==> config.mk <==
export PLATFORM = ihp-sg13g2
export DESIGN_NAME = sevenseg_scan_mux
export DESIGN_NICKNAME = d
export VERILOG_FILES = /design/src/rtl/sevenseg_scan_mux.sv
export SDC_FILE = /design/constraint.sdc
export NUM_CORES = 1
export LEC_CHECK = 0
export BUFFER_PORTS_ARGS = -buffer_cell sg13g2_buf_2
export CAP_MARGIN = 25
export CORE_ASPECT_RATIO = 1.4
export CORE_UTILIZATION = 40
export CTS_CLUSTER_DIAMETER = 30
export DETAILED_ROUTE_END_ITERATION = 6
export PLACE_DENSITY = 0.69
export SETUP_SLACK_MARGIN = 0.02
export SLEW_MARGIN = 5
export SYNTH_ARGS = -nofsm -noshare
export SYNTH_HDL_FRONTEND = slang
export SYNTH_SLANG_ARGS = --single-unit
==> constraint.sdc <==
create_clock -name clk -period 3.51 [get_ports clk]
set_input_delay 0.5265 -clock clk [delete_from_list [all_inputs] [get_ports clk]]
set_output_delay 0.5265 -clock clk [all_outputs]
set_load 0.02 [all_outputs]
==> src/rtl/sevenseg_scan_mux.sv <==
// sevenseg_scan_mux: four-digit multiplexed seven-segment driver
// with frame-synchronous display updates and leading-zero blanking.
module sevenseg_scan_mux #(
  parameter int REFRESH_DIV = 100000
) (
  input  logic        clk,
  input  logic        rst_n,
  input  logic [15:0] bcd_in,
  input  logic [3:0]  dp_in,
  input  logic        load,
  input  logic        blank_lz,
  output logic [3:0]  an,
  output logic [6:0]  segment,
  output logic        dp,
  output logic        frame_tick,
  output logic        bcd_err
);

  localparam int PW = (REFRESH_DIV > 1) ? $clog2(REFRESH_DIV) : 1;

  logic [PW-1:0] presc;
  logic [1:0]    idx;
  logic [15:0]   shadow;
  logic [3:0]    shadow_dp;
  logic [15:0]   disp;
  logic [3:0]    disp_dp;
  logic          pending;
  logic          slot_tick;
  logic          boundary;

  logic [3:0]    nib;
  logic [3:0]    blank;
  logic [6:0]    seg_on;
  logic          nib_bad;
  logic [3:0]    an_d;
  logic [6:0]    seg_d;
  logic          dp_d;

  assign slot_tick = (presc == PW'(REFRESH_DIV - 1));
  assign boundary  = slot_tick && (idx == 2'd3);

  // prescaler and digit index
  always_ff @(posedge clk) begin
    if (!rst_n) begin
      presc <= '0;
      idx   <= '0;
    end else if (slot_tick) begin
      presc <= '0;
      idx   <= idx + 2'd1;
    end else begin
      presc <= presc + PW'(1);
    end
  end

  // shadow capture and frame-aligned display update
  always_ff @(posedge clk) begin
    if (!rst_n) begin
      shadow    <= '0;
      shadow_dp <= '0;
      disp      <= '0;
      disp_dp   <= '0;
      pending   <= 1'b0;
    end else if (boundary && load) begin
      disp    <= bcd_in;
      disp_dp <= dp_in;
      pending <= 1'b0;
    end else if (boundary && pending) begin
      disp    <= shadow;
      disp_dp <= shadow_dp;
      pending <= 1'b0;
    end else if (load) begin
      shadow    <= bcd_in;
      shadow_dp <= dp_in;
      pending   <= 1'b1;
    end
  end

  // active nibble and leading-zero blank mask
  always_comb begin
    nib = disp[3:0];
    case (idx)
      2'd0: nib = disp[3:0];
      2'd1: nib = disp[7:4];
      2'd2: nib = disp[11:8];
      2'd3: nib = disp[15:12];
      default: nib = disp[3:0];
    endcase
    blank    = 4'b0000;
    blank[3] = blank_lz && (disp[15:12] == 4'd0);
    blank[2] = blank[3] && (disp[11:8] == 4'd0);
    blank[1] = blank[2] && (disp[7:4] == 4'd0);
  end

  // BCD to active-high a..g
  always_comb begin
    seg_on  = 7'h00;
    nib_bad = 1'b0;
    case (nib)
      4'd0: seg_on = 7'h3F;
      4'd1: seg_on = 7'h06;
      4'd2: seg_on = 7'h5B;
      4'd3: seg_on = 7'h4F;
      4'd4: seg_on = 7'h66;
      4'd5: seg_on = 7'h6D;
      4'd6: seg_on = 7'h7D;
      4'd7: seg_on = 7'h07;
      4'd8: seg_on = 7'h7F;
      4'd9: seg_on = 7'h6F;
      default: nib_bad = 1'b1;
    endcase
  end

  // next output values for the active slot
  always_comb begin
    an_d  = 4'b1111;
    seg_d = 7'h7F;
    dp_d  = 1'b1;
    if (!blank[idx]) begin
      an_d      = 4'b1111;
      an_d[idx] = 1'b0;
      seg_d     = ~seg_on;
      dp_d      = ~disp_dp[idx];
    end
  end

  // registered, glitch-free outputs
  always_ff @(posedge clk) begin
    if (!rst_n) begin
      an         <= 4'b1111;
      segment    <= 7'h7F;
      dp         <= 1'b1;
      frame_tick <= 1'b0;
      bcd_err    <= 1'b0;
    end else begin
      an         <= an_d;
      segment    <= seg_d;
      dp         <= dp_d;
      frame_tick <= boundary;
      bcd_err    <= bcd_err | (nib_bad & ~blank[idx]);
    end
  end

endmodule

==> flow_summary.toml, run 1 <==
[floorplanning]
die-area_mm2 = 0.02704
die_h_um = 187.7
initial_core_util_pct = 40.62
tapCellCount = 0
core_mm2 = 0.01640
die_w_um = 144.1
num_io_pins = 38
num_rows = 40

[clock_tree]
clkTransAtPathRegs_ns = 0.03
cts_tree = "done"
numCtsBuffers = 17
cts_resized = 0
hold_buffers = 0
cts_setup_buffers = 0
cts_sinks = 74
cts_max_level = 4
clock_tree.root_cell = "buf_8"
clockBufferDepth = 2
clock_latency_ns = 0.30

[placement]
port_buffers = 37
gp_congestion = 0.4725
dp_hpwl_mm = 8.355
dp_cells = 481

[run_status]
status = "complete, but fails checks"
violations = "fanout limit"

[global_routing]
first_global_vias = 2840
antenna_found_initial = 0
grt_max_degree = 17
grt_overflow = 0
grt_pass1_wl_mm = 17.77
grt_usage_pct = 5.848

[timing]
finalClockSkew_ns = 0.005860
drv_fanout = 1
period_needed_ns = 1.994
maxSlewHeadroom_pct = 83.19
rsz0062_at_grt = "no"
drv_slew = 0
finalCritPeriodShare_pct = 56.82
finalSetupViolations = 0
setup_tns_ns = 0
worst_pin_slew_ns = 0.4214
finalHoldViolCount = 0
max_freq_mhz = 501.4

[worst_setup_path]
cp-end-kind = "register"
start_kind = "register"
critical_path_class = "register to register"
path_cells = "and4_1 -> nand4_1 -> o21ai_1 -> buf_1 -> mux2_1 -> and2_1"
critPathRequiredTime_ns = 3.69
max_stage_delay_ns = 0.47
cp_slowest_cell = "o21ai_1"
crit_fanout = 8
worst_ep_arrival_time_ns = 2.17

[worst_hold_path]
hold_class = "register to register"

[synthesis]
ys_warn_count = 1
synthDistinctLibCells = 27
synth_area_mm2 = 0.006662
syn_inst = 368
ys_seq_area_share_pct = 54.41
avgSynthCellArea_um2 = 18.10
ys_ff_latch = 74

[finish]
num-fill-cells = 955
layout_common_cells = "74 x dfrbpq_1, 74 x tiehi, 51 x nor2_1, 49 x o21ai_1, 37 x buf_2"
nNetsFinal = 524
diodes = 0
fin_cells = 504
area_growth_pct = 24.21
drive_above_1_share_pct = 11.11
final_core_util_pct = 50.45

[power_and_ir_drop]
p_leak_uw = 0.5493
finalPower_uw = 2201
peakVddDrop_mv = 3.327
p_per_area_mw_per_mm2 = 265.9

[routing]
num_vias = 2682
drtIter0Drc = 141
via_per_inst = 5.321
ant_nets = 0
wl_per_cell_um = 21.07
drc = 0
drt_wl_total_mm = 10.62
dr.pass1.iters = 4

[job]
maxCapViolCount = 0
## flip-flops by register name, summed over array words and instances, names as in the netlist
| register | count |
|---|---|
| disp | 16 |
| frame_tick | 1 |
| pending | 1 |
| segment | 7 |
| idx | 2 |
| disp_dp | 4 |
| presc | 17 |
| shadow_dp | 4 |
| dp | 1 |
| shadow | 16 |
| an | 4 |
| bcd_err | 1 |
## synth_stat cells
master | number | share of area, %
a21oi_1 | 4 | 0.54
and2_1 | 27 | 3.7
and4_1 | 4 | 0.87
buf_1 | 17 | 1.9
buf_2 | 5 | 0.68
buf_4 | 2 | 0.44
buf_8 | 2 | 0.71
dfrbpq_1 | 74 | 54
inv_1 | 5 | 0.41
mux2_1 | 20 | 5.4
mux4_1 | 5 | 2.9
nand2_1 | 10 | 1.1
nand2b_1 | 1 | 0.14
nand3_1 | 31 | 4.2
nand3b_1 | 2 | 0.38
nand4_1 | 5 | 0.82
nor2_1 | 51 | 5.6
nor2b_1 | 2 | 0.27
nor3_1 | 6 | 0.82
nor4_1 | 3 | 0.49
nor4_2 | 1 | 0.33
o21ai_1 | 49 | 6.7
or2_1 | 21 | 2.9
or3_2 | 1 | 0.22
tiehi | 1 | 0.11
xnor2_1 | 6 | 1.3
xor2_1 | 13 | 2.8
## cells by family (layout without fill, tap and decap cells)
logic type             count (synthesis)  in the layout  share of synthesized area [%]
AND/OR/NAND/NOR                      165            165                          21.73
flip-flops                            74             74                          54.41
AO/OA/AOI/OAI                         53             53                          7.217
buffers and inverters                 31             94                          4.085
multiplexers                          25             25                          8.306
XOR/XNOR                              19             19                          4.139
other                                  1             74                         0.1089
## area by class of cell
class,count,area [µm²],share of cell area [%]
Clock buffer,17,749.3,9.055
Clock inverter,6,32.66,0.3947
Tie cell,74,537.1,6.490
Timing Repair Buffer,66,546.1,6.599
Inverter,5,27.22,0.3289
Sequential cell,74,3625,43.81
Multi-Input combinational cell,262,2758,33.33
## report_power, final
part           internal, µW  switching (µW)
Combinational          32.7            42.2
Clock                   686             279
Sequential             1150            6.65
## worst max-delay path, delay by kind of cell (launching register included)
family                 cells  cell delay [ns]
buffers and inverters      1             0.30
AND/OR/NAND/NOR            3             0.67
multiplexers               1             0.21
AO/OA/AOI/OAI              1             0.47
flip-flops                 1             0.22
## per-layer routing
metal,GRT usage (%),wire length (µm)
Metal2,16.69,6471
Metal5,0,0
Metal4,0.1524,273
Metal3,7.729,3871
## stage by stage
step	instance area [µm²]	setup WS [ns]	hold slack [ns]
2_1_floorplan	7192	2.225	0.2658
5_1_grt	8275	1.367	0.3113
3_3_place_gp	7493	1.618	0.2831
6_report	8275	1.516	0.2886
3_5_place_dp	7493	1.544	0.2854
4_1_cts	8275	1.525	0.2951
## path summary, 6_finish.rpt
| check | start | to | slack (ns) | cells after the start |
|---|---|---|---|---|
| setup reg to reg | presc[0]$_SDFF_PP0_ | shadow[1]$_SDFFE_PN0P_ | 1.52 | 6 |
| hold / removal | bcd_err$_SDFF_PN0_ | bcd_err$_SDFF_PN0_ | 0.29 | 2 |
| setup / recovery | presc[0]$_SDFF_PP0_ | shadow[1]$_SDFFE_PN0P_ | 1.52 | 6 |
| hold reg to reg | bcd_err$_SDFF_PN0_ | bcd_err$_SDFF_PN0_ | 0.29 | 2 |
Power figures use the tool's default switching activity.
==> run 2: changes to the inputs <==
clock period = 1.9 ns   (was 3.51 ns; I/O delays follow)
==> flow_summary.toml, run 2 (same netlist as run 1, synthesis figures left out) <==
[worst_setup_path]
start_kind = "register"
r2r_start = "presc[1]$_SDFF_PP0_"
path_cells = "and4_1 -> nand4_1 -> o21ai_1 -> buf_1 -> buf_1 -> mux2_1 -> and2_1"
cp_slowest_cell = "buf_1"
crit_top_cell = "buf_1"
critical_path_class = "register to register"
crit_buf_inv = 2
crit_family = "simple AND/OR/NAND/NOR gates"
worst_ep_arrival_time_ns = 1.84
startpoint = "presc[1]$_SDFF_PP0_"
cp-end-kind = "register"
max_stage_delay_ns = 0.25
crit_fanout = 8
critPathRequiredTime_ns = 2.08

[placement]
port_buffers = 37
dp_hpwl_mm = 8.319
post-place-ws_ns = 0.2364
gp_congestion = 0.4768
place_area_mm2 = 0.007581
dp_cells = 488

[finish]
drive_above_1_share_pct = 11.74
layout_common_cells = "74 x dfrbpq_1, 74 x tiehi, 51 x nor2_1, 49 x o21ai_1, 39 x buf_2"
fin_cells = 511
largest_reg_flops = 17
nNetsFinal = 531
diodes = 0
area_growth_pct = 25.52
final_core_util_pct = 50.98
largestRegisters = "presc x17, disp x16, shadow x16"
final_area_mm2 = 0.008363
regMostFlops = "presc"

[clock_tree]
cts_resized = 0
hold_buffers = 0
clockBufferDepth = 2
clock_tree.root_cell = "buf_8"
clock_latency_ns = 0.30
cts_max_level = 4
cts_sinks = 74
clkTransAtPathRegs_ns = 0.03
cts_tree = "done"
cts_setup_buffers = 0
numCtsBuffers = 17

[routing]
num_vias = 2721
topRoutingLayerUsed = "Metal4"
route.metal4.wl_um = 98
drtIter0Drc = 157
via_per_inst = 5.325
dr.pass1.iters = 4
drc = 0
wl_per_cell_um = 20.52
ant_nets = 0
drt_wl_total_mm = 10.49
metal3_length_mm = 3.994
wl_metal2_mm = 6.394

[floorplanning]
die_h_um = 187.7
initial_core_util_pct = 40.62
num_rows = 40
core_mm2 = 0.01640
num_io_pins = 38
die-area_mm2 = 0.02704
die_w_um = 144.1
tapCellCount = 0

[power_and_ir_drop]
clockPowerShare_pct = 43.8
p_per_area_mw_per_mm2 = 485.2
switching_power_uw = 597.0
peakVddDrop_mv = 4.834
p_int_uw = 3460
netSwitchingFraction_pct = 14.71
comb_power_share_pct = 3.4
p_leak_uw = 0.5500
pwr-share-seq_pct = 52.8

[global_routing]
grt_pass1_wl_mm = 16.60
antenna_found_initial = 0
grt_usage_pct = 5.523
grt_overflow = 0
grt_max_degree = 17
first_global_vias = 2724

[job]
maxCapViolCount = 0

[timing]
drv_fanout = 1
finalSetupViolations = 0
worst_pin_slew_ns = 0.4558
rsz0062_at_grt = "no"
setup_tns_ns = 0
finalHoldViolCount = 0
finalClockSkew_ns = 0.006386
setup_ws_ns = 0.2481
max_freq_mhz = 605.4
maxSlewHeadroom_pct = 81.82
drv_slew = 0
finalCritPeriodShare_pct = 86.94
period_needed_ns = 1.652

[run_status]
violations = "fanout limit"
status = "complete, but fails checks"

[worst_hold_path]
hold_class = "primary input to register"
worstHoldStart = "load"
run 2: changes by cell type in the layout (fill, tap and decap cells not counted), sizes merged:
cell	change
buf	+7
run 2: through the flow:
step | power [µW] | hold slack (ns)
detailed placement | 2298 | 0.2848
floorplan | 2254 | 0.2658
global placement | 2295 | 0.2876
global route | 4175 | 0.2330
CTS | 4092 | 0.2362
finish | 4058 | 0.2306
run 2: final timing paths:
check	end	slack [ns]	cells past startpoint
worst max-delay path	shadow[13]$_SDFFE_PN0P_	0.25	7
worst min-delay path	pending$_SDFFE_PP0P_	0.23	3
worst max register to register	shadow[13]$_SDFFE_PN0P_	0.25	7
worst min register to register	disp_dp[3]$_SDFFE_PN0P_	0.29	2
run 2: metal layers:
| metal | track usage [%] | vias to the layer above |
|---|---|---|
| Metal2 | 15.66 | 1167 |
| Metal4 | 0 | 0 |
| Metal1 | - | 1526 |
| Metal5 | 0 | - |
| Metal3 | 7.487 | 28 |
run 2: layout make-up:
class	count	area [µm²]
inverter	5	27.22
clock buffer	17	749.3
multi-input combinational	262	2758
clock inverter	6	32.66
fill	933	8040
timing repair buffer	73	633.2
sequential	74	3625
tie	74	537.1
run 2: power by group through the flow:
| stage | logic, µW | registers [µW] | clock network (µW) |
|---|---|---|---|
| after floorplan | 92.4 | 2160 | 0 |
| after global placement | 135 | 2160 | 0 |
| after detailed placement | 137 | 2160 | 0 |
| after CTS | 138 | 2140 | 1810 |
| after global routing | 156 | 2140 | 1870 |
| final | 138 | 2140 | 1780 |
run 2: worst min-delay path: cells and delay by family:
family / cells / cell delay [ns]
buffers and inverters: 1 / 0.07
AND/OR/NAND/NOR: 2 / 0.13
==> run 3: changes to the inputs <==
CORE_MARGIN = 22   (was not set)
CORE_UTILIZATION = 55   (was 40)
PLACE_DENSITY = 0.87   (was 0.69)
==> flow_summary.toml, run 3 (same netlist as run 1, synthesis figures left out) <==
[routing]
topRoutingLayerUsed = "Metal4"
via_per_inst = 5.385
drtIter0Drc = 142
metal3_length_mm = 3.786
num_vias = 2741
drc = 0
dr.pass1.iters = 4
wl_per_cell_um = 20.65
ant_nets = 0
drt_wl_total_mm = 10.51
wl_metal2_mm = 6.281
route.metal4.wl_um = 441

[global_routing]
antenna_found_initial = 0
grt_max_degree = 17
grt_usage_pct = 6.393
first_global_vias = 2749
grt_overflow = 0
grt_pass1_wl_mm = 17.18

[power_and_ir_drop]
netSwitchingFraction_pct = 14.82
clockPowerShare_pct = 31.4
comb_power_share_pct = 4.2
peakVddDrop_mv = 3.942
pwr-share-seq_pct = 64.4
p_leak_uw = 0.2850
switching_power_uw = 492.9
p_per_area_mw_per_mm2 = 417.9
p_int_uw = 2833
finalPower_uw = 3326

[clock_tree]
clock_tree.root_cell = "buf_4"
cts_setup_buffers = 0
numCtsBuffers = 17
cts_resized = 0
cts_tree = "done"
hold_buffers = 0
clockBufferDepth = 2
clock_latency_ns = 0.33
clkTransAtPathRegs_ns = 0.03
cts_max_level = 4
cts_sinks = 74

[run_status]
violations = "fanout limit"
status = "complete, but fails checks"

[timing]
drv_slew = 0
rsz0062_at_grt = "no"
setup_tns_ns = 0
finalHoldViolCount = 0
maxSlewHeadroom_pct = 87.02
period_needed_ns = 1.667
finalSetupViolations = 0
max_freq_mhz = 599.9
drv_fanout = 1
finalCritPeriodShare_pct = 87.74
worst_pin_slew_ns = 0.3255
finalClockSkew_ns = 0.002960

[finish]
drive_above_1_share_pct = 11.39
largestRegisters = "presc x17, disp x16, shadow x16"
largest_reg_flops = 17
regMostFlops = "presc"
diodes = 0
area_growth_pct = 19.44
nNetsFinal = 529
num-fill-cells = 595
layout_common_cells = "74 x dfrbpq_1, 74 x tiehi, 51 x nor2_1, 49 x o21ai_1, 39 x buf_2"

[worst_setup_path]
crit_family = "simple AND/OR/NAND/NOR gates"
max_stage_delay_ns = 0.28
critPathRequiredTime_ns = 2.12
path_cells = "and4_1 -> nand4_1 -> o21ai_1 -> buf_2 -> buf_1 -> mux2_1 -> and2_1"
critical_path_class = "register to register"
crit_fanout = 8
start_kind = "register"
cp-end-kind = "register"
worst_ep_arrival_time_ns = 1.89
cp_slowest_cell = "nand4_1"
crit_buf_inv = 2

[floorplanning]
tapCellCount = 0
die_w_um = 137.0
num_io_pins = 38
num_rows = 34
die_h_um = 174.2
die-area_mm2 = 0.02387
initial_core_util_pct = 55.96
core_mm2 = 0.01191

[placement]
port_buffers = 37
dp_hpwl_mm = 8.420
gp_congestion = 0.4918

[worst_hold_path]
hold_class = "primary input to register"

[job]
maxCapViolCount = 0
run 3: final timing paths:
path / start / end / slack [ns] / cells after the start
max: presc[0]$_SDFF_PP0_ / shadow[14]$_SDFFE_PN0P_ / 0.23 / 7
min: rst_n / disp_dp[1]$_SDFFE_PN0P_ / 0.15 / 3
max reg2reg: presc[0]$_SDFF_PP0_ / shadow[14]$_SDFFE_PN0P_ / 0.23 / 7
min reg2reg: bcd_err$_SDFF_PN0_ / bcd_err$_SDFF_PN0_ / 0.29 / 2
run 3: worst register-to-register path: stages, from the launching register on:
cell and delay [ns]:
dfrbpq_1 0.22, and4_1 0.21, nand4_1 0.28, o21ai_1 0.18, buf_2 0.16, buf_1 0.22, mux2_1 0.21, and2_1 0.08
run 3: power groups by stage:
stage | logic (µW) | clock network [µW] | registers [µW]
after floorplan | 92.4 | 0 | 2160
after global placement | 133 | 0 | 2160
after detailed placement | 136 | 0 | 2160
after CTS | 137 | 1060 | 2140
after global routing | 157 | 1120 | 2140
final | 139 | 1050 | 2140
run 3: area by class of cell:
cell class	instances	area, µm²	area share, %
Clock buffer	17	391.9	4.925
Clock inverter	6	32.66	0.4104
Inverter	5	27.22	0.3420
Multi-Input combinational cell	262	2758	34.66
Sequential cell	74	3625	45.55
Tie cell	74	537.1	6.749
Timing Repair Buffer	71	586.1	7.364
run 3: routing by layer:
layer | vias up | global-route usage [%]
Metal1 | 1522 | -
Metal2 | 1163 | 18.44
Metal3 | 56 | 8.240
Metal4 | 0 | 0.3126
Metal5 | - | 0
run 3: stage by stage:
| stage | instances | util, % | hold slack (ns) | setup WS (ns) | area [µm²] |
|---|---|---|---|---|---|
| after floorplan | 441 | - | 0.2658 | 0.6148 | 7192 |
| after global placement | 486 | 63.27 | 0.2821 | 0.3024 | 7533 |
| after detailed placement | 486 | 63.27 | 0.2935 | 0.2219 | 7533 |
| after CTS | 509 | 66.84 | 0.1351 | 0.2120 | 7958 |
| after global routing | 509 | 66.84 | 0.1296 | 0.09097 | 7958 |
| final | 509 | 66.84 | 0.1485 | 0.2329 | 7958 |
